Note: the PDK is modified. The flow below ran on ASAP7 with modified .lib files, in which the cells' delays, pin capacitances and power were randomly rescaled. The results are therefore not those of the original ASAP7. The other PDK files (.lef, .gds, wire RC) are unchanged.

$ cat src/rtl/diffeq_result_collector.sv
// Frames the diffeq solver's x/y/u outputs into records once they settle, queued in a FWFT FIFO.
// Define DIFFEQ_COLLECT_TIMEOUT_EN to compile in the forced-record timeout path.
//
// state | meaning
// IDLE  | no job in flight
// TRACK | watching the triplet for STABLE_CYCLES unchanged cycles
// PUSH  | one cycle, writing the captured record into the FIFO
module diffeq_result_collector #(
  parameter int STABLE_CYCLES = 4,
  parameter int TIMEOUT       = 1024,
  parameter int DEPTH         = 4
) (
  input  logic        clk,
  input  logic        reset,
  input  logic        start,
  input  logic [31:0] xport,
  input  logic [31:0] yport,
  input  logic [31:0] uport,
  input  logic        out_ready,
  output logic        out_valid,
  output logic [31:0] out_x,
  output logic [31:0] out_y,
  output logic [31:0] out_u,
  output logic [31:0] out_sum,
  output logic [15:0] out_cycles,
  output logic        out_timeout,
  output logic        busy,
  output logic        overflow
);

  localparam int AW = $clog2(DEPTH);
  localparam logic [15:0] STABLE_W = 16'(STABLE_CYCLES);
  localparam logic [AW:0] DEPTH_W  = (AW+1)'(DEPTH);

  if (STABLE_CYCLES < 1 || STABLE_CYCLES > 65535 || TIMEOUT > 65535 ||
      DEPTH < 2 || (DEPTH & (DEPTH - 1)) != 0) begin : g_param_check
    $error("diffeq_result_collector: illegal parameter value");
  end

  typedef enum logic [1:0] {S_IDLE = 2'd0, S_TRACK = 2'd1, S_PUSH = 2'd2} state_e;

  typedef struct packed {
    logic [31:0] x;
    logic [31:0] y;
    logic [31:0] u;
    logic [31:0] sum;
    logic [15:0] cycles;
    logic        timeout;
  } rec_t;

  state_e        state_q, state_d;
  logic [95:0]   prev_q;
  logic [15:0]   stable_q, cyc_q;
  rec_t          cap_q;
  rec_t          mem_q [DEPTH];
  rec_t          head;
  logic [AW-1:0] wr_ptr_q, rd_ptr_q;
  logic [AW:0]   count_q;
  logic          overflow_q;

  logic [95:0] trip;
  logic [15:0] stable_inc, cyc_inc;
  logic        converge, timeout_hit;
  logic        push, pop, full, push_ok;

  assign trip       = {xport, yport, uport};
  assign stable_inc = (trip == prev_q) ? stable_q + 16'd1 : 16'd0;
  assign cyc_inc    = (cyc_q == 16'hFFFF) ? cyc_q : cyc_q + 16'd1;
  assign converge   = (state_q == S_TRACK) && (stable_inc == STABLE_W);
`ifdef DIFFEQ_COLLECT_TIMEOUT_EN
  localparam logic [15:0] TIMEOUT_W = 16'(TIMEOUT);
  assign timeout_hit = (state_q == S_TRACK) && !converge && (cyc_inc == TIMEOUT_W);
`else
  assign timeout_hit = 1'b0;
`endif

  // A start in PUSH abandons the pending record, so it never reaches the FIFO.
  assign push    = (state_q == S_PUSH) && !start;
  assign pop     = out_valid && out_ready;
  assign full    = (count_q == DEPTH_W);
  assign push_ok = push && (!full || pop);

  always_ff @(posedge clk or posedge reset) begin
    if (reset) state_q <= S_IDLE;
    else       state_q <= state_d;
  end

  always_comb begin
    state_d = state_q;
    case (state_q)
      S_IDLE:  state_d = S_IDLE;
      S_TRACK: if (converge || timeout_hit) state_d = S_PUSH;
      S_PUSH:  state_d = S_IDLE;
      default: state_d = S_IDLE;
    endcase
    if (start) state_d = S_TRACK;
  end

  always_comb begin
    out_valid   = (count_q != '0);
    head        = mem_q[rd_ptr_q];
    out_x       = '0;
    out_y       = '0;
    out_u       = '0;
    out_sum     = '0;
    out_cycles  = '0;
    out_timeout = 1'b0;
    if (out_valid) begin
      out_x       = head.x;
      out_y       = head.y;
      out_u       = head.u;
      out_sum     = head.sum;
      out_cycles  = head.cycles;
      out_timeout = head.timeout;
    end
    busy     = (state_q != S_IDLE);
    overflow = overflow_q;
  end

  always_ff @(posedge clk or posedge reset) begin
    if (reset) begin
      prev_q   <= '0;
      stable_q <= '0;
      cyc_q    <= '0;
      cap_q    <= '0;
    end else if (start) begin
      prev_q   <= trip;
      stable_q <= '0;
      cyc_q    <= '0;
    end else if (state_q == S_TRACK) begin
      prev_q   <= trip;
      stable_q <= stable_inc;
      cyc_q    <= cyc_inc;
      if (converge || timeout_hit) begin
        cap_q.x       <= xport;
        cap_q.y       <= yport;
        cap_q.u       <= uport;
        cap_q.sum     <= xport + yport + uport;
        cap_q.cycles  <= cyc_inc;
        cap_q.timeout <= !converge;
      end
    end
  end

  always_ff @(posedge clk) begin
    if (push_ok) mem_q[wr_ptr_q] <= cap_q;
  end

  always_ff @(posedge clk or posedge reset) begin
    if (reset) begin
      wr_ptr_q   <= '0;
      rd_ptr_q   <= '0;
      count_q    <= '0;
      overflow_q <= 1'b0;
    end else begin
      if (push_ok) wr_ptr_q <= wr_ptr_q + 1'b1;
      if (pop)     rd_ptr_q <= rd_ptr_q + 1'b1;
      if (push_ok && !pop)      count_q <= count_q + 1'b1;
      else if (!push_ok && pop) count_q <= count_q - 1'b1;
      if (push && !push_ok) overflow_q <= 1'b1;
    end
  end

endmodule
$ cat config.mk
export PLATFORM = asap7
export DESIGN_NAME = diffeq_result_collector
export DESIGN_NICKNAME = d
export VERILOG_FILES = /design/src/rtl/diffeq_result_collector.sv
export SDC_FILE = /design/constraint.sdc
export NUM_CORES = 1
export LEC_CHECK = 0
export BUFFER_PORTS_ARGS = -buffer_cell BUFx2_ASAP7_75t_R
export CAP_MARGIN = 20
export CELL_PAD_IN_SITES_DETAIL_PLACEMENT = 1
export CELL_PAD_IN_SITES_GLOBAL_PLACEMENT = 1
export CORE_ASPECT_RATIO = 0.9
export CORE_MARGIN = 0.5
export CORE_UTILIZATION = 55
export CORNER = TC
export CTS_BUF_LIST = BUFx2_ASAP7_75t_R BUFx4_ASAP7_75t_R BUFx8_ASAP7_75t_R
export DETAILED_ROUTE_END_ITERATION = 12
export HOLD_SLACK_MARGIN = 5.0
export PLACE_DENSITY_LB_ADDON = 0.1
export RECOVER_POWER = 100
export SLEW_MARGIN = 20
export SYNTH_ARGS = -nofsm -noshare
export SYNTH_HDL_FRONTEND = slang
export SYNTH_SLANG_ARGS = --single-unit
export TC_NLDM_LIB_FILES = /design/modified/asap7sc7p5t_AO_RVT_TT_nldm_211120.lib /design/modified/asap7sc7p5t_INVBUF_RVT_TT_nldm_220122.lib /design/modified/asap7sc7p5t_OA_RVT_TT_nldm_211120.lib /design/modified/asap7sc7p5t_SIMPLE_RVT_TT_nldm_211120.lib /design/modified/asap7sc7p5t_SEQ_RVT_TT_nldm_220123.lib
$ cat constraint.sdc
# times in ps, capacitances in fF
create_clock -name clk -period 1260 [get_ports clk]
set_input_delay 63 -clock clk [delete_from_list [all_inputs] [get_ports clk]]
set_output_delay 63 -clock clk [all_outputs]
set_load 2 [all_outputs]
$ cat asap7_excerpts/config.mk
# Excerpt of asap7/config.mk
# A value set with ?= is a default, which the design's own settings replace.
export DONT_USE_CELLS          = *x1p*_ASAP7* *xp*_ASAP7*
export DONT_USE_CELLS          += SDF* ICG*
export IO_PLACER_H             ?= M4
export IO_PLACER_V             ?= M5
export MIN_ROUTING_LAYER       ?= M2
export MIN_CLK_ROUTING_LAYER   ?= M4
export MAX_ROUTING_LAYER       ?= M7
$ cat asap7_excerpts/tech.lef
# Excerpt of asap7/lef/asap7_tech_1x_201209.lef
LAYER M1
  TYPE ROUTING ;
  DIRECTION VERTICAL ;
  PITCH 0.036 ;
  WIDTH 0.018 ;
END M1
LAYER M2
  TYPE ROUTING ;
  DIRECTION HORIZONTAL ;
  WIDTH 0.018 ;
  PITCH 0.045 0.036 ;
END M2
LAYER M3
  TYPE ROUTING ;
  DIRECTION VERTICAL ;
  PITCH 0.036 ;
  WIDTH 0.018 ;
END M3
LAYER M4
  TYPE ROUTING ;
  DIRECTION HORIZONTAL ;
  PITCH 0.048 ;
  WIDTH 0.024 ;
END M4
LAYER M5
  TYPE ROUTING ;
  DIRECTION VERTICAL ;
  PITCH 0.048 ;
  WIDTH 0.024 ;
END M5
LAYER M6
  TYPE ROUTING ;
  DIRECTION HORIZONTAL ;
  PITCH 0.064 ;
  WIDTH 0.032 ;
END M6
LAYER M7
  TYPE ROUTING ;
  DIRECTION VERTICAL ;
  PITCH 0.064 ;
  WIDTH 0.032 ;
  TYPE ROUTING ;
  DIRECTION VERTICAL ;
END M7
# Excerpt of asap7/lef/asap7sc7p5t_28_R_1x_220121a.lef
SITE asap7sc7p5t
  CLASS CORE ;
  SIZE 0.054 BY 0.270 ;
END asap7sc7p5t
$ cat asap7_excerpts/setRC.tcl
# Excerpt of asap7/setRC.tcl
# Resistance in kohm and capacitance in fF, per um of wire. Final timing uses extracted values instead.
set_layer_rc -layer M2 -resistance 4.62311E-02 -capacitance 1.84542E-01
set_layer_rc -layer M3 -resistance 3.63251E-02 -capacitance 1.53955E-01
set_layer_rc -layer M4 -resistance 2.03083E-02 -capacitance 1.89434E-01
set_layer_rc -layer M5 -resistance 1.93005E-02 -capacitance 1.71593E-01
set_layer_rc -layer M6 -resistance 1.18619E-02 -capacitance 1.76146E-01
set_layer_rc -layer M7 -resistance 1.25311E-02 -capacitance 1.47030E-01
set_wire_rc -signal -resistance 3.23151E-02 -capacitance 1.73323E-01
set_wire_rc -clock -resistance 5.13971E-02 -capacitance 1.44549E-01
$ cat asap7_excerpts/modified/cells.lib
/* modified .lib (not the original values) */
/* An excerpt, not the whole library; the values are the modified ones that the flow read. Cells:
   for some kinds of gate, the type with the most total area after synthesis of run 1. Some cells of
   the worst setup path after synthesis of run 1 are included. Some of that path's arcs have their
   delay table, with only the index points near the path's slews and loads. Where several tables fit
   an arc's edges, the slowest sets its delay; tables that set no delay on this path are left out.
   The other tables are samples, cut to their first index points. All files have the units and
   conditions of the first. Everything else is left out. */
/* /design/modified/asap7sc7p5t_AO_RVT_TT_nldm_211120.lib (modified) */
library (asap7sc7p5t_AO_RVT_TT_nldm_211120) {
  delay_model : table_lookup;
  capacitive_load_unit (1,ff);
  leakage_power_unit : "1pW";
  time_unit : "1ps";
  voltage_unit : "1V";
  nom_voltage : 0.7;
  lu_table_template (delay_template_7x7_x1) {
    variable_1 : input_net_transition;
    variable_2 : total_output_net_capacitance;
  }
  power_lut_template (power_template_7x7_x1) {
    variable_1 : input_transition_time;
    variable_2 : total_output_net_capacitance;
  }
  cell (AO221x1_ASAP7_75t_R) {
    area : 0.1458;
    pin (Y) {
      direction : output;
      function : "(A1 * A2) + (B1 * B2) + (C)";
      timing () {
        related_pin : "B2";
        timing_sense : positive_unate;
        timing_type : combinational;
        when : "(A1 * !A2 * B1 * !C)";
        cell_fall (delay_template_7x7_x1) {
          index_1 ("10, 20, 40");
          index_2 ("2.88, 5.76");
          values ( \
            "41.72, 52.9622", \
            "44.8341, 56.0741", \
            "51.2377, 62.4741" \
          );
        }
      }
    }
    pin (A1) {
      direction : input;
      capacitance : 0.481348;
    }
    pin (A2) {
      direction : input;
      capacitance : 0.446358;
    }
    pin (B1) {
      direction : input;
      capacitance : 0.528193;
    }
    pin (B2) {
      direction : input;
      capacitance : 0.494653;
    }
    pin (C) {
      direction : input;
      capacitance : 0.491291;
    }
  }
  cell (AOI21x1_ASAP7_75t_R) {
    area : 0.11664;
    leakage_power () {
      value : 114.263;
    }
    pin (Y) {
      direction : output;
      function : "(!A1 * !B) + (!A2 * !B)";
      internal_power () {
        related_pin : "B";
        when : "(!A1 * !A2)";
        rise_power (power_template_7x7_x1) {
          index_1 ("5, 10, 20");
          index_2 ("0.36, 0.72");
          values ( \
            "0.464192, 0.471415", \
            "0.453679, 0.462662", \
            "0.4532, 0.453088" \
          );
        }
      }
    }
    pin (A1) {
      direction : input;
      capacitance : 1.13477;
    }
    pin (A2) {
      direction : input;
      capacitance : 0.982555;
    }
    pin (B) {
      direction : input;
      capacitance : 1.15706;
    }
  }
}
/* /design/modified/asap7sc7p5t_INVBUF_RVT_TT_nldm_220122.lib (modified) */
library (asap7sc7p5t_INVBUF_RVT_TT_nldm_211120) {
  lu_table_template (delay_template_7x7_x1) {
    variable_1 : input_net_transition;
    variable_2 : total_output_net_capacitance;
  }
  cell (BUFx2_ASAP7_75t_R) {
    area : 0.0729;
    leakage_power () {
      value : 252.388;
    }
    pin (Y) {
      direction : output;
      function : "A";
      timing () {
        related_pin : "A";
        timing_sense : positive_unate;
        timing_type : combinational;
        cell_rise (delay_template_7x7_x1) {
          index_1 ("5, 10, 20");
          index_2 ("1.44, 2.88, 5.76");
          values ( \
            "17.6533, 21.1095, 27.3377", \
            "19.5063, 22.89, 29.2323", \
            "22.8739, 26.2805, 32.4812" \
          );
        }
      }
    }
    pin (A) {
      direction : input;
      capacitance : 0.496879;
    }
  }
  cell (INVx1_ASAP7_75t_R) {
    area : 0.04374;
    leakage_power () {
      value : 81.3425;
    }
    pin (Y) {
      direction : output;
      function : "!A";
      timing () {
        related_pin : "A";
        timing_sense : negative_unate;
        timing_type : combinational;
        cell_rise (delay_template_7x7_x1) {
          index_1 ("5, 10");
          index_2 ("0.72, 1.44, 2.88");
          values ( \
            "5.45665, 7.77459, 12.3046", \
            "6.87249, 9.17656, 13.6772" \
          );
        }
      }
    }
    pin (A) {
      direction : input;
      capacitance : 0.595131;
    }
  }
}
/* /design/modified/asap7sc7p5t_OA_RVT_TT_nldm_211120.lib (modified) */
library (asap7sc7p5t_OA_RVT_TT_nldm_211120) {
  lu_table_template (delay_template_7x7_x1) {
    variable_1 : input_net_transition;
    variable_2 : total_output_net_capacitance;
  }
  cell (OA211x2_ASAP7_75t_R) {
    area : 0.11664;
    pin (Y) {
      direction : output;
      function : "(A1 * B * C) + (A2 * B * C)";
      timing () {
        related_pin : "A2";
        timing_sense : positive_unate;
        timing_type : combinational;
        cell_rise (delay_template_7x7_x1) {
          index_1 ("20, 40");
          index_2 ("2.88, 5.76");
          values ( \
            "34.5011, 41.46", \
            "40.1184, 47.0948" \
          );
        }
      }
    }
    pin (A1) {
      direction : input;
      capacitance : 0.649162;
    }
    pin (A2) {
      direction : input;
      capacitance : 0.687488;
    }
    pin (B) {
      direction : input;
      capacitance : 0.52377;
    }
    pin (C) {
      direction : input;
      capacitance : 0.537924;
    }
  }
  cell (OA21x2_ASAP7_75t_R) {
    area : 0.10206;
    leakage_power () {
      value : 231.169;
    }
    pin (Y) {
      direction : output;
      function : "(A1 * B) + (A2 * B)";
    }
    pin (A1) {
      direction : input;
      capacitance : 0.73773;
    }
    pin (A2) {
      direction : input;
      capacitance : 0.777905;
    }
    pin (B) {
      direction : input;
      capacitance : 0.76163;
    }
  }
}
/* /design/modified/asap7sc7p5t_SIMPLE_RVT_TT_nldm_211120.lib (modified) */
library (asap7sc7p5t_SIMPLE_RVT_TT_nldm_211120) {
  lu_table_template (delay_template_7x7_x1) {
    variable_1 : input_net_transition;
    variable_2 : total_output_net_capacitance;
  }
  power_lut_template (power_template_7x7_x1) {
    variable_1 : input_transition_time;
    variable_2 : total_output_net_capacitance;
  }
  cell (AND2x2_ASAP7_75t_R) {
    area : 0.08748;
    leakage_power () {
      value : 172.254;
    }
    pin (Y) {
      direction : output;
      function : "(A * B)";
      timing () {
        related_pin : "A";
        timing_sense : positive_unate;
        timing_type : combinational;
        cell_rise (delay_template_7x7_x1) {
          index_1 ("5, 10, 20");
          index_2 ("1.44, 2.88");
          values ( \
            "12.1654, 14.4087", \
            "12.9237, 15.1602", \
            "14.369, 16.6017" \
          );
        }
      }
    }
    pin (A) {
      direction : input;
      capacitance : 0.599324;
    }
    pin (B) {
      direction : input;
      capacitance : 0.652639;
    }
  }
  cell (FAx1_ASAP7_75t_R) {
    area : 0.20412;
    leakage_power () {
      value : 337.381;
    }
    pin (CON) {
      direction : output;
      function : "(!A * !B) + (!A * !CI) + (!B * !CI)";
      timing () {
        related_pin : "A";
        timing_sense : negative_unate;
        timing_type : combinational;
        when : "(!B * CI)";
        cell_fall (delay_template_7x7_x1) {
          index_1 ("10, 20, 40");
          index_2 ("1.44, 2.88");
          values ( \
            "20.398, 28.7557", \
            "22.9261, 31.3277", \
            "27.4998, 36.1978" \
          );
        }
      }
    }
    pin (SN) {
      direction : output;
      function : "(A * B * !CI) + (A * !B * CI) + (!A * B * CI) + (!A * !B * !CI)";
    }
    pin (A) {
      direction : input;
      capacitance : 2.26543;
    }
    pin (B) {
      direction : input;
      capacitance : 2.47592;
    }
    pin (CI) {
      direction : input;
      capacitance : 1.85313;
    }
  }
  cell (NAND2x1_ASAP7_75t_R) {
    area : 0.08748;
    leakage_power () {
      value : 126.817;
    }
    pin (Y) {
      direction : output;
      function : "(!A) + (!B)";
      internal_power () {
        related_pin : "B";
        rise_power (power_template_7x7_x1) {
          index_1 ("5, 10, 20");
          index_2 ("0.72, 1.44, 2.88");
          values ( \
            "0.374217, 0.389103, 0.40116", \
            "0.359495, 0.371158, 0.384649", \
            "0.344932, 0.353806, 0.367248" \
          );
        }
      }
    }
    pin (A) {
      direction : input;
      capacitance : 1.26743;
    }
    pin (B) {
      direction : input;
      capacitance : 1.26762;
    }
  }
  cell (NAND3x1_ASAP7_75t_R) {
    area : 0.16038;
    pin (Y) {
      direction : output;
      function : "(!A) + (!B) + (!C)";
      timing () {
        related_pin : "A";
        timing_sense : negative_unate;
        timing_type : combinational;
        cell_rise (delay_template_7x7_x1) {
          index_1 ("20, 40");
          index_2 ("0.72, 1.44, 2.88");
          values ( \
            "9.26938, 11.3663, 15.0719", \
            "12.3258, 15.1645, 19.7034" \
          );
        }
      }
    }
    pin (A) {
      direction : input;
      capacitance : 1.65578;
    }
    pin (B) {
      direction : input;
      capacitance : 1.61322;
    }
    pin (C) {
      direction : input;
      capacitance : 1.54624;
    }
  }
  cell (NOR2x1_ASAP7_75t_R) {
    area : 0.08748;
    leakage_power () {
      value : 119.812;
    }
    pin (Y) {
      direction : output;
      function : "(!A * !B)";
      timing () {
        related_pin : "A";
        timing_sense : negative_unate;
        timing_type : combinational;
        cell_rise (delay_template_7x7_x1) {
          index_1 ("5, 10");
          index_2 ("0.72, 1.44, 2.88");
          values ( \
            "6.17244, 8.03836, 11.7142", \
            "7.17242, 9.05307, 12.7481" \
          );
        }
      }
    }
    pin (A) {
      direction : input;
      capacitance : 0.991346;
    }
    pin (B) {
      direction : input;
      capacitance : 1.00701;
    }
  }
  cell (OR2x2_ASAP7_75t_R) {
    area : 0.08748;
    leakage_power () {
      value : 169.71;
    }
    pin (Y) {
      direction : output;
      function : "(A) + (B)";
      timing () {
        related_pin : "A";
        timing_sense : positive_unate;
        timing_type : combinational;
        cell_rise (delay_template_7x7_x1) {
          index_1 ("5, 10, 20");
          index_2 ("1.44, 2.88, 5.76");
          values ( \
            "16.6342, 19.6673, 25.0932", \
            "18.2203, 21.2677, 26.6961", \
            "21.2477, 24.2558, 29.6819" \
          );
        }
      }
    }
    pin (A) {
      direction : input;
      capacitance : 0.668866;
    }
    pin (B) {
      direction : input;
      capacitance : 0.687408;
    }
  }
  cell (TIEHIx1_ASAP7_75t_R) {
    area : 0.04374;
    leakage_power () {
      value : 0.78915;
    }
    pin (H) {
      direction : output;
      function : "1";
    }
  }
  cell (XNOR2x2_ASAP7_75t_R) {
    area : 0.16038;
    pin (Y) {
      direction : output;
      function : "(A * B) + (!A * !B)";
      timing () {
        related_pin : "B";
        timing_sense : negative_unate;
        timing_type : combinational;
        when : "!A";
        cell_fall (delay_template_7x7_x1) {
          index_1 ("10, 20, 40");
          index_2 ("1.44, 2.88, 5.76");
          values ( \
            "28.4905, 31.3869, 36.1442", \
            "30.5906, 33.5064, 38.2574", \
            "33.7294, 36.6414, 41.3886" \
          );
        }
      }
    }
    pin (A) {
      direction : input;
      capacitance : 1.04074;
    }
    pin (B) {
      direction : input;
      capacitance : 1.00617;
    }
  }
  cell (XOR2x2_ASAP7_75t_R) {
    area : 0.16038;
    leakage_power () {
      value : 275.189;
    }
    pin (Y) {
      direction : output;
      function : "(A * !B) + (!A * B)";
    }
    pin (A) {
      direction : input;
      capacitance : 0.985296;
    }
    pin (B) {
      direction : input;
      capacitance : 1.04007;
    }
  }
}
/* /design/modified/asap7sc7p5t_SEQ_RVT_TT_nldm_220123.lib (modified) */
library (asap7sc7p5t_SEQ_RVT_TT_nldm_220123) {
  lu_table_template (delay_template_7x7) {
    variable_1 : input_net_transition;
    variable_2 : total_output_net_capacitance;
  }
  power_lut_template (passive_power_template_7x1) {
    variable_1 : input_transition_time;
  }
  cell (DFFHQNx1_ASAP7_75t_R) {
    area : 0.2916;
    leakage_power () {
      value : 395.148;
    }
    pin (QN) {
      direction : output;
      function : "IQN";
      timing () {
        related_pin : "CLK";
        timing_sense : non_unate;
        timing_type : rising_edge;
        cell_rise (delay_template_7x7) {
          index_1 ("5, 10, 20");
          index_2 ("0.72, 1.44, 2.88");
          values ( \
            "29.0691, 32.0903, 37.0108", \
            "30.139, 33.1636, 38.0852", \
            "32.1592, 35.1846, 40.1057" \
          );
        }
      }
    }
    pin (CLK) {
      direction : input;
      capacitance : 0.617157;
      internal_power () {
        when : "(!D * !QN)";
        fall_power (passive_power_template_7x1) {
          index_1 ("5, 10, 20");
          values ( \
            "0.80911, 0.804271, 0.795953" \
          );
        }
      }
    }
    pin (D) {
      direction : input;
      capacitance : 0.726469;
    }
    ff (IQN,IQNN) {
      clocked_on : "CLK";
      next_state : "!D";
    }
  }
}
The following results are with the modified .lib, not the original.
* Yosys cells after proc, flatten, opt, wreduce, memory -nomap -nowiden
Memories as Yosys holds them, arrays and structs flattened.
Index checks and enable logic that the tools add are counted.
** Operators by class
- Reductions and logical operators :: 18
- Muxes and demuxes :: 21
- Bitwise gates (word level) :: 1
- Add/sub/neg operators :: 8
- Equal/unequal tests :: 7
** Operator list (number)
- 96-bit two-way mux :: 2
- 32-bit two-way mux :: 4
- 16-bit two-way mux :: 7
- 96-bit == test :: 1
- 32-bit adder :: 2
- 16-bit by 1-bit adder with 16-bit output (second input constant) :: 2
- 16-bit == test (second input constant) :: 1
- 16-bit by 3-bit == test with 1-bit output (second input constant) :: 1
- 1-bit logical AND :: 7
- 2-bit two-way mux :: 3
- 3-bit two-way mux :: 2
- 2-bit nonzero test :: 3
- 1-bit logical NOT :: 5
- 2-bit by 1-bit adder with 2-bit output (second input constant) :: 2
- 3-bit by 1-bit adder with 3-bit output (second input constant) :: 1
- 3-bit == test (second input constant) :: 1
- 1-bit two-way mux :: 3
- 3-bit inequality test (second input constant) :: 1
- 3-bit AND reduction :: 1
- 3-bit nonzero test :: 1
- 3-bit by 1-bit subtractor with 3-bit output (second input constant) :: 1
- 2-bit by 1-bit == test with 1-bit output (second input constant) :: 1
- 2-bit == test (second input constant) :: 1
- 1-bit logical OR :: 1
- 1-bit inverter :: 1
** Storage, ports and cells
- Logic and storage cells :: 70
- Memories kept :: 1
- Input bits :: 100
- Register bits after elaboration :: 283
- Bits in writable memories :: 580
- Output and inout port bits :: 148
** Memories
- mem_q :: words 4, width 145, rd ports 1, clocked after memory_dff 0, wr ports 1, RTL line 55 : rec_t mem_q [DEPTH];

* Longest topological paths before layout
Gate-level depths: netlist of run 1.
- Word-level depth :: 8
- Gate-level depth with buffers :: 12

* Least setup slack after synthesis of run 1
Ideal clock, no wire load.
- Kind :: input to register
- Start :: input port yport[1]
- End :: register cap_q[44] in the netlist's numbering
- Data arrival time :: 459.1 ps
- Setup slack :: 795.6 ps
- Stages :: 12
- Path through :: INVx1 -> FAx1 -> NAND2x1 -> FAx1 -> AO21x1 -> AO221x1 -> NAND3x1 -> OA211x2 -> OA31x2 -> OA21x2 -> XNOR2x2 -> OA21x2
** Between the ends
- Cells in the longest elaborated chain, start to end :: 5
- Elaborated cells between the ends (all ways) :: 7
- Those cells by class :: 2 x add/sub; 2 x eq/ne; 1 x mux; 2 x reduce/logical
** RTL lines
- start: declaration :: RTL line 17 : input logic [31:0] yport,
- parallel branches: the longest is 5 deep, another holds 32-bit adder
- end: declaration :: RTL line 54 : rec_t cap_q;
Several ways; the timed one is not identified.
A chain may end at the register's enable or synchronous reset.

* The excerpt's cells in the synthesized netlist of run 1
** Instances and area
- DFFHQNx1 :: number 580, area 169.128 um^2
- NAND2x1 :: number 630, area 55.112 um^2
- AOI21x1 :: number 434, area 50.622 um^2
- OA21x2 :: number 469, area 47.866 um^2
- OA211x2 :: number 300, area 34.992 um^2
- AND2x2 :: number 320, area 27.994 um^2
- BUFx2 :: number 319, area 23.255 um^2
- XOR2x2 :: number 134, area 21.491 um^2
- INVx1 :: number 364, area 15.921 um^2
- NOR2x1 :: number 115, area 10.060 um^2
- XNOR2x2 :: number 42, area 6.736 um^2
- FAx1 :: number 32, area 6.532 um^2
- OR2x2 :: number 42, area 3.674 um^2
- NAND3x1 :: number 5, area 0.802 um^2
- AO221x1 :: number 2, area 0.292 um^2
- TIEHIx1 :: number 1, area 0.044 um^2
- other types (23) :: number 822, area 160.467 um^2
- all cells :: number 4611, area 634.988 um^2

* Slew, load and delay along the worst setup path after synthesis of run 1
Ideal clock, no wire load.
** Launch
- Kind :: input to register
- Input arrival :: 63.0 ps
** Arcs
- INVx1 :: pins A->Y, edge in and out fall->rise, input slew 0.0 ps, fanout 1, load capacitance 2.47 fF, arc delay 9.6 ps
- FAx1 :: pins B->SN, edge in and out rise->fall, input slew 18.7 ps, fanout 4, load capacitance 3.41 fF, arc delay 91.6 ps
- NAND2x1 :: pins B->Y, edge in and out fall->rise, input slew 72.2 ps, fanout 1, load capacitance 2.26 fF, arc delay 21.7 ps
- FAx1 :: pins A->CON, edge in and out rise->fall, input slew 24.4 ps, fanout 2, load capacitance 1.60 fF, arc delay 24.9 ps
- AO21x1 :: pins A1->Y, edge in and out fall->fall, input slew 49.8 ps, fanout 2, load capacitance 1.68 fF, arc delay 39.0 ps
- AO221x1 :: pins B2->Y, edge in and out fall->fall, input slew 18.4 ps, fanout 3, load capacitance 3.87 fF, arc delay 48.2 ps
- NAND3x1 :: pins A->Y, edge in and out fall->rise, input slew 35.5 ps, fanout 3, load capacitance 2.55 fF, arc delay 17.7 ps
- OA211x2 :: pins A2->Y, edge in and out rise->rise, input slew 22.1 ps, fanout 4, load capacitance 3.74 fF, arc delay 37.2 ps
- OA31x2 :: pins A2->Y, edge in and out rise->rise, input slew 24.5 ps, fanout 2, load capacitance 1.78 fF, arc delay 33.1 ps
- OA21x2 :: pins A2->Y, edge in and out rise->rise, input slew 15.2 ps, fanout 1, load capacitance 1.01 fF, arc delay 22.7 ps
- XNOR2x2 :: pins B->Y, edge in and out rise->fall, input slew 10.5 ps, fanout 1, load capacitance 0.78 fF, arc delay 27.3 ps
- OA21x2 :: pins A2->Y, edge in and out fall->fall, input slew 7.8 ps, fanout 1, load capacitance 0.73 fF, arc delay 23.0 ps
** End of the path
- Data arrival time :: 459.1 ps
- Data required time :: 1254.6 ps
- Setup slack :: 795.6 ps

The following results are with the modified .lib, not the original.
==> run metrics, run 1 <==
status finished, violations left; failing checks max-capacitance violations, max-slew violations; Power Dens Cells 4643 nW/um^2; total grt overflow 0; DP Wirelength 10210 um; Starting Density 0.5528; Die Area 1224 um^2; hold wc startpoint uport[1]; crit share post-route 0.5998; gr usage total 0.1500; distinct cell type count after synthesis 39; Clock Skews 6.909 ps; Leak Pwr 871.9 nW; Synth area leader DFFHQNx1; Critical Path Fanout Max 82; top cells by area, synth DFFHQNx1 (27%), DFFASRHQNx1 (17%), NAND2x1 (8.7%); Avg Cell Area, Syn 0.1377 um^2; Core Area 1149 um^2; Die Height 33.23 um; antenna cells 0; Critical Path Start Type input pin; Syn Inst Count 4611; maximum VDD drop 2.554 mV; Setup TNS Final 0 ps; RSZ-0062 raised after global routing no; first-pass GRT wire length 22960 um; Final min period 755.8 ps; M2 Wirelength 5906 um; Mapped Area 635.0 um^2; R2R depth 7; most numerous cell on the critical path BUFx2; Remaining DRCs 0; Num CTS Buffers 130; flops & latches, synth 863; Die Width 36.82 um; global placement routability congestion 0.6095; Final Hold Viols 0; Fillers 8231; ANT nets after route 0; worst slew pin tran 619.2 ps; Synth top area share 0.2663; worst-skew pair later-pin latency 107 ps; Worst EP required 1379 ps; vias in the first global route 40057; M3 wire len 7506 um; sequential fraction of the synthesis area 0.4353; Vias per Instance 8.035; CP top delay family buffers and inverters; fmax 1323 MHz; M4 routed WL 1592 um; Crit path arrival time 875 ps; Layout area overhead 8.783%; final hold slack 16.29 ps; Worst Hold Depth 3; FF-to-FF End mem_q[3][84]; r2r setup slk 520 ps; total wire length 15400 um; clock root buffer BUFx8; CP Capture Type asynchronous set/reset pin; Hold Path Class input pin to register; Pre-antenna DRT Iters 6; num rows 119; CP Buf/Inv Count 6; pin count of the biggest net entering global routing 127; Reg clk slew, reported paths 15 ps; nets@finish 5231; H-tree depth 4; critical path class input pin to asynchronous set/reset pin; Pins Over Slew Limit 1034; Port Buffers 247; detailed-route via count 44128; slew margin rel. -0.9351; CTS tree done; final setup vio count 0; slowest CP cell BUFx2; TritonCTS Sinks 863; clk buf depth 3; total stage count of the critical path 6; Worst path max stage delay 251 ps; yosys warns 1; share of post-route cells with drive strength above 1 0.3770; per-cell routed wire length 2.804 um; Max-cap violations 3; crit path to cap_q[45]; CTS resizes 0; Detailed Route Iter0 Violations 1001; I/O pin total 248; CP cell instances BUFx2 > BUFx2 > BUFx2 > INVx1 > BUFx2 > BUFx2; r2r startpoint state_q[0]; crit path launch reset
[tightest hold or removal path, stage by stage]
cell and delay, ps:
BUFx2 15, BUFx2 26, OA21x2 27
[where the power goes]
group | switching, W | internal (W)
Clock | 0.000356 | 0.000565
Sequential | 0.0000123 | 0.00108
Combinational | 0.000512 | 0.000684
[synth_stat cells (all sizes together)]
| library cell | count |
|---|---|
| OAI22 | 1 |
| AND2 | 320 |
| OR3 | 33 |
| AND5 | 18 |
| NAND3 | 5 |
| XOR2 | 134 |
| AND3 | 177 |
| AO221 | 2 |
| FA | 32 |
| BUF | 343 |
| NAND2 | 630 |
| AOI211 | 5 |
| DFFASRHQN | 283 |
| NOR3 | 2 |
| XNOR2 | 42 |
| OA21 | 469 |
| OR5 | 8 |
| AOI22 | 1 |
| AO21 | 139 |
| AO31 | 3 |
| AO32 | 3 |
| AOI21 | 434 |
| OR2 | 42 |
| INV | 365 |
| NOR2 | 115 |
| OAI21 | 17 |
| AND4 | 49 |
| OA211 | 300 |
| AO22 | 4 |
| AOI221 | 1 |
| DFFHQN | 580 |
| OA31 | 5 |
| MAJ | 40 |
| TIEHI | 1 |
| OA22 | 1 |
| OR4 | 7 |
[placed cells by master, fill, tap and decap left out, types with 49 or more instances in the layout]
cell	instances
NAND2x1	630
DFFHQNx1	580
OA21x2	469
AOI21x1	434
INVx1	408
BUFx2	407
AND2x2	320
OA211x2	300
DFFASRHQNx1	283
TIEHIx1	283
AND3x1	177
AO21x1	138
XOR2x2	134
BUFx8	134
NOR2x1	115
AND4x1	49
[worst min path at each step]
| stage | endpoint |
|---|---|
| CTS | cap_q[139] |
| global route | cap_q[50] |
| global placement | overflow |
| finish | cap_q[50] |
| detailed placement | overflow |
| floorplan | overflow |
[per-stage QoR]
step,setup slack (ps),cells,power (W),instance area [um^2],util
after floorplan,376.0,4893,0.002062,647.3,-
after global routing,481.4,5492,0.003278,690.8,0.6014
final,504.2,5492,0.003207,690.8,0.6014
after global placement,635.4,5146,0.002294,654.6,0.5699
after detailed placement,629.3,5146,0.002297,654.6,0.5699
after CTS,623.0,5484,0.003200,691.5,0.6020
[state kept, by name (all words and copies together), names as in the netlist]
signal	cells
prev_q	96
count_q	3
cap_q	145
stable_q	16
rd_ptr_q	2
state_q	2
mem_q	580
overflow	1
wr_ptr_q	2
cyc_q	16
[layer usage]
layer | track usage | part of all wire | vias to the layer above
M7 | 0 | 0 | -
M6 | 0 | 0.000065 | 0
M5 | 0.03086 | 0.026 | 2
M4 | 0.03590 | 0.10 | 381
M3 | 0.3015 | 0.49 | 2577
M2 | 0.3676 | 0.38 | 25155
M1 | - | - | 16013
[timing repair]
item / 4_1_cts / 5_1_grt
setup buffers: 0 / 0
hold endpoints to repair: 250 / 0
hold buffers: 111 / 0
[cells by family (layout without fill, tap and decap cells)]
group	Yosys count	after routing	synth area share
AO/OA/AOI/OAI	1385	1385	0.2395
flip-flops	863	863	0.4353
AND/OR/NAND/NOR	1406	1406	0.1970
buffers and inverters	708	1009	0.06509
adder cells (fa/ha/maj)	72	72	0.01855
XOR/XNOR	176	176	0.04445
other	1	283	0.00006888
[area by class of cell]
| cell class | instances | area [um^2] | share of cell area |
|---|---|---|---|
| Multi-Input combinational cell | 3039 | 317.2 | 0.4592 |
| Sequential cell | 863 | 276.4 | 0.4002 |
| Timing Repair Buffer | 417 | 31.32 | 0.04534 |
| Clock buffer | 155 | 25.09 | 0.03633 |
| Inverter | 365 | 15.97 | 0.02311 |
| Tie cell | 283 | 12.38 | 0.01792 |
| Tap cell | 298 | 8.690 | 0.01258 |
| Clock inverter | 72 | 3.703 | 0.005361 |
No activity file was read; power rests on OpenSTA's default activity.
==> run 2, diff against run 1 <==
- ABC_AREA: unset -> 1
- CORE_UTILIZATION: 55 -> 47
- clock period: 1260 -> 695 ps (I/O delays scaled with it)
The following results are with the modified .lib, not the original.
==> run metrics, run 2 <==
Syn Inst Count 5082 (+10%); most common cell after layout, fill and taps aside NOR2x1; Hold Path Class input pin to register; TritonCTS Sinks 863 (unchanged); M3 wire len 8649 um (+15%); total wire length 18210 um (+18%); NetSw 0.001825 W (+110%); Post-CTS Hold Buffers 331 (+200%); I/O pin total 248 (unchanged); flops & latches, synth 863 (unchanged); M4 routed WL 1666 um (+4.6%); Leak Pwr 894.2 nW (+2.6%); gr usage total 0.1399 (-0.01011); r2r startpoint state_q[1]; Die Area 1559 um^2 (+27%); Post-CTS Setup Bufs 0 (unchanged); Die Width 41.57 um (+13%); clock root buffer BUFx8; cell with the most instances after synthesis NOR2x1; Top Registers mem_q: 580 flops, cap_q: 145 flops, prev_q: 96 flops; Die Height 37.51 um (+13%); worst slew pin tran 429.3 ps (-189.9 ps); clk buf depth 3 (unchanged); Mapped Area 696.1 um^2 (+9.6%); Max-cap violations 1 (-2); fraction of registers with async set or reset after synthesis 0.3279 (unchanged); Power Dens Cells 7948 nW/um^2 (+71%); total grt overflow 0 (unchanged); R2R depth 8 (+1); first-pass GRT wire length 26610 um (+16%); Final min period 609.6 ps; num rows 135 (+13%); top layer in use M7; status finished, violations left; maximum VDD drop 3.298 mV (+29%); Critical Path Fanout Max 61 (-26%); ANT nets after route 0 (unchanged); Num CTS Buffers 133 (+2.3%); Synth top area share 0.2430 (-0.02339); Post-synth top cells NOR2x1 (1117), AO21x1 (975), DFFHQNx1 (580); most frequent cells in the layout NOR2x1 (1146), AO21x1 (975), BUFx2 (646); Vias per Instance 7.561 (-5.9%); antenna cells 0 (unchanged); Final Hold Viols 0 (unchanged); critical path class register to register; fmax 1640 MHz; Detailed Route Iter0 Violations 876 (-12%); top cells by area, synth DFFHQNx1 (24%), DFFASRHQNx1 (15%), NOR2x1 (14%); Avg Cell Area, Syn 0.1370 um^2 (-0.53%); Pre-antenna DRT Iters 4 (-2); per-cell routed wire length 2.902 um (+3.5%); M2 Wirelength 7529 um (+27%); Pint 0.004301 W (+85%); Reg power frac 0.307 (-0.033); Reg clk slew, reported paths 15 ps (about the same); global placement routability congestion 0.6388 (+4.8%); slew margin rel. -0.3416 (+0.5936); RSZ-0062 raised after global routing no; hold path endpoint prev_q[63]; Core Area 1476 um^2 (+29%); Synth area leader DFFHQNx1; Remaining DRCs 0 (unchanged); CP Buf/Inv Count 3 (-3); final setup vio count 0 (unchanged); DP Wirelength 12430 um (+22%); Net Sw Frac 0.2979 (+0.02339); Starting Density 0.4715 (-0.08130); slowest CP cell INVx1; Biggest register mem_q; failing checks max-capacitance violations, max-slew violations; Critical Path Start Type register; Clock Power Share 0.287 (about the same); distinct cell type count after synthesis 40 (+2.6%); Logic pwr share 0.406 (+0.033); Worst Hold Depth 4 (+1); Pins Over Slew Limit 462 (-55%); sequential fraction of the synthesis area 0.3971 (-0.03822); post-route insts no fill 6275 (+14%); CP Capture Type register; vias in the first global route 42925 (+7.2%); CTS tree done; r2r setup slk 85 ps (-434 ps); Top FF cell, synth DFFHQNx1; yosys warns 1 (unchanged); Worst path max stage delay 166 ps (-85 ps); nets@finish 5976 (+14%); CP top delay family buffers and inverters; Crit path arrival time 710 ps (-165 ps); Largest register FFs 580 (unchanged); Worst EP required 795 ps (-584 ps); Setup TNS Final 0 ps (unchanged); Post-Place Cells 5713 (+11%); final core occ 0.5222 (-0.07924); CP cell instances INVx1 > NOR2x1 > AND2x2 > INVx1 > NOR3x2 > BUFx2 > NOR2x1 > NOR2x2; hold wc startpoint yport[31]; Port Buffers 247 (unchanged); worst-skew pair later-pin latency 111 ps (+4 ps); crit share post-route 0.8771; Clock Skews 10.45 ps (+3.540 ps); detailed-route via count 47445 (+7.5%); Layout area overhead 10.73%; H-tree depth 4 (unchanged); FF-to-FF End cap_q[97]; share of post-route cells with drive strength above 1 0.2601 (-0.1169); pin count of the biggest net entering global routing 110 (-13%)
run 2: changes by cell type in the layout (fill, tap and decap cells not counted), moves of 127 or more:
cell	change
AND2x2	-226
OA211x2	-299
AO21x1	+837
AOI21x1	-127
BUFx2	+239
NAND2x1	-357
OA21x2	-308
AND3x1	-148
NOR2x1	+1031
run 2: worst max path at each step:
stage / slack (ps) / endpoint / start / depth (start not counted)
finish: 85 / cap_q[97] / state_q[1] / 8
global route: 73 / out_y[17] / rd_ptr_q[0] / 6
CTS: 155 / out_u[15] / rd_ptr_q[1] / 6
detailed placement: 233 / cap_q[5] / xport[16] / 16
global placement: 235 / cap_q[5] / xport[16] / 16
floorplan: 254 / cap_q[0] / reset / 1
run 2: cell families after synthesis:
kind of cell / count (synthesis) / share of synthesized area
and+or+nand+nor: 1879 / 0.2799
AOI/OAI and AO/OA: 1490 / 0.2062
DFF: 863 / 0.3971
buffers and inverters: 597 / 0.05670
xor gates and xnor gates: 219 / 0.05048
adders and majority gates: 33 / 0.009572
other: 1 / 0.00006284
run 2: final cells by class:
class	instances	area [um^2]
tap	338	9.856
clock buffer	166	26.96
fill	10049	705.4
sequential	863	276.4
timing repair buffer	667	51.02
inverter	275	12.15
clock inverter	62	4.024
multi-input combinational	3621	378.0
tie	283	12.38
run 2: metrics by stage:
stage	power [W]	hold slack (ps)	cell area (um^2)	setup WS, ps
global placement	0.004369	39.94	719.0	235.0
floorplan	0.003846	38.52	708.5	254.1
detailed placement	0.004372	39.87	719.0	233.3
finish	0.006127	17.34	770.8	85.39
CTS	0.006128	5.068	774.2	154.9
global route	0.006294	6.162	770.8	73.09
run 2: metal layers:
| layer | global-route usage | up-vias |
|---|---|---|
| M7 | 0 | - |
| M6 | 0 | 2 |
| M4 | 0.04227 | 390 |
| M2 | 0.3464 | 27097 |
| M3 | 0.2750 | 2277 |
| M5 | 0.02172 | 4 |
| M1 | - | 17675 |
run 2: power by group through the flow:
| stage | Combinational (W) | Clock [W] | Sequential (W) |
|---|---|---|---|
| after floorplan | 0.00193 | 0 | 0.00192 |
| after global placement | 0.00244 | 0 | 0.00193 |
| after detailed placement | 0.00244 | 0 | 0.00193 |
| after CTS | 0.00248 | 0.00177 | 0.00188 |
| after global routing | 0.00259 | 0.00183 | 0.00188 |
| final | 0.00249 | 0.00176 | 0.00188 |
run 2: tightest hold or removal path: stages:
cell and delay (ps):
BUFx2 17, BUFx2 26, BUFx2 27, AO21x1 25
==> run 3, diff against run 2 <==
- CORE_MARGIN: 0.5 -> unset
The following results are with the modified .lib, not the original.
==> run metrics, run 3 (synthesis gave the netlist of run 2 again) <==
status finished, violations left; failing checks max-capacitance violations, max-slew violations; DP Area 719.3 um^2 (about the same); crit path to cap_q[29]; share of post-route cells with drive strength above 1 0.2610 (+0.0009524); Leak Pwr 897.2 nW (+0.34%); Crit path arrival time 711 ps (about the same); Final min period 610.1 ps (+0.5293 ps); fmax 1639 MHz (about the same); global placement routability congestion 0.6236 (-2.4%); per-cell routed wire length 2.952 um (+1.7%); FF-to-FF End cap_q[29]; CP cell instances INVx1 > NOR2x1 > AND2x2 > INVx1 > NOR3x2 > BUFx2 > NOR2x2 > NOR2x2; Critical Path Fanout Max 61 (unchanged); Pins Over Slew Limit 424 (-8.2%); crit share post-route 0.8779 (about the same); detailed-route via count 47465 (+0.042%); r2r startpoint state_q[1]; clk buf depth 3 (unchanged); Layout area overhead 10.77% (about the same); most common cell after layout, fill and taps aside NOR2x1; Post-CTS Setup Bufs 0 (unchanged); Power Dens Cells 7949 nW/um^2 (about the same); Final Hold Viols 0 (unchanged); Hold Path Class input pin to register; Die Height 38.51 um (+2.7%); I/O pin total 248 (unchanged); first-pass GRT wire length 26860 um (+0.95%); CTS resizes 0; Port Buffers 247 (unchanged); gr usage total 0.1335 (-0.006395); RSZ-0062 raised after global routing no; r2r setup slk 85 ps (about the same); Largest register FFs 580 (unchanged); Core Area 1465 um^2 (-0.74%); Die Area 1639 um^2 (+5.1%); Num CTS Buffers 132 (-0.75%); Post-CTS Hold Buffers 309 (-6.6%); num rows 134 (-0.74%); Top Registers mem_q: 580 flops, cap_q: 145 flops, prev_q: 96 flops; Remaining DRCs 0 (unchanged); worst-skew pair later-pin latency 109 ps (about the same); Setup TNS Final 0 ps (unchanged); Max-cap violations 3 (+2); Detailed Route Iter0 Violations 869 (-0.80%); R2R depth 8 (unchanged); DP Wirelength 12680 um (+2.0%); slew margin rel. -0.6570 (-0.3154); nets@finish 5959 (-0.28%); H-tree depth 4 (unchanged); antenna cells 0 (unchanged); post-layout instance area 771.1 um^2 (about the same); most frequent cells in the layout NOR2x1 (1130), AO21x1 (975), BUFx2 (631); final setup vio count 0 (unchanged); Worst path max stage delay 187 ps (+21 ps); total grt overflow 0 (unchanged); crit path launch state_q[1]; maximum VDD drop 3.994 mV (+21%); critical path class register to register; CTS tree done; vias in the first global route 42700 (-0.52%); worst slew pin tran 530.2 ps (+100.9 ps); Die Width 42.57 um (+2.4%); Clock Skews 9.960 ps (-0.4886 ps); Reg clk slew, reported paths 16 ps (about the same); clock root buffer BUFx8; TritonCTS Sinks 863 (unchanged); Pre-antenna DRT Iters 5 (+1); total wire length 18480 um (+1.5%); ANT nets after route 0 (unchanged); Vias per Instance 7.583 (+0.30%); pin count of the biggest net entering global routing 95 (-14%); Starting Density 0.4751 (+0.003519); Critical Path Start Type register; CP Capture Type register; Worst EP required 796 ps (about the same); slowest CP cell INVx1; Biggest register mem_q
==> run 3: cell count changes in the layout (fill, tap and decap cells not counted), moves of 5 or more <==
| cell | change |
|---|---|
| BUFx3 | -5 |
| NOR2x2 | +16 |
| NOR2x1 | -16 |
| BUFx2 | -15 |
==> run 3: worst min path at each step <==
stage	from	endpoint	slack [ps]	depth (start not counted)
floorplan	cyc_q[14]	cyc_q[14]	39	1
global placement	cyc_q[13]	cyc_q[13]	40	1
detailed placement	cyc_q[14]	cyc_q[14]	40	1
CTS	yport[0]	cap_q[81]	5	5
global route	yport[3]	cap_q[84]	7	5
finish	uport[20]	prev_q[20]	17	4
==> run 3: final cells by class <==
cell class | instances | area, um^2
repair buffers | 651 | 50.87
clock inverters | 67 | 3.732
well taps | 336 | 9.798
fillers | 9957 | 694.2
clock buffers | 163 | 26.39
tie cells | 283 | 12.38
flip-flops and latches | 863 | 276.4
multi-input cells | 3621 | 379.4
inverters | 275 | 12.12
==> run 3: worst max-delay path, delay by kind of cell (launching register included) <==
| family | cells | cell delay (ps) |
|---|---|---|
| buffers and inverters | 3 | 287 |
| DFF | 1 | 40 |
| and+or+nand+nor | 5 | 221 |
==> run 3: layer usage <==
layer	vias to the layer above	track usage	wire [um]
M7	-	0	0
M6	0	0	9
M5	6	0.02006	374
M4	391	0.04530	1778
M3	2300	0.2595	8636
M2	27119	0.3303	7677
M1	17649	-	-
==> run 3: per-stage QoR <==
step / instances / hold WS (ps) / total power (W) / setup WS, ps / util
2_1_floorplan: 5364 / 38.52 / 0.003846 / 254.1 / -
3_3_place_gp: 5709 / 39.70 / 0.004386 / 228.5 / 0.4903
3_5_place_dp: 5711 / 40.09 / 0.004401 / 223.1 / 0.4909
4_1_cts: 6250 / 5.069 / 0.006125 / 166.8 / 0.5268
5_1_grt: 6259 / 6.530 / 0.006306 / 74.28 / 0.5262
6_report: 6259 / 16.62 / 0.006129 / 84.86 / 0.5262
==> run 3: report_power, final <==
| part | switching [W] | leakage [nW] | internal [W] |
|---|---|---|---|
| combinational | 0.00115 | 540 | 0.00138 |
| clock | 0.000653 | 70.4 | 0.00108 |
| sequential | 0.0000233 | 287 | 0.00185 |
| total | 0.00183 | 897 | 0.00430 |
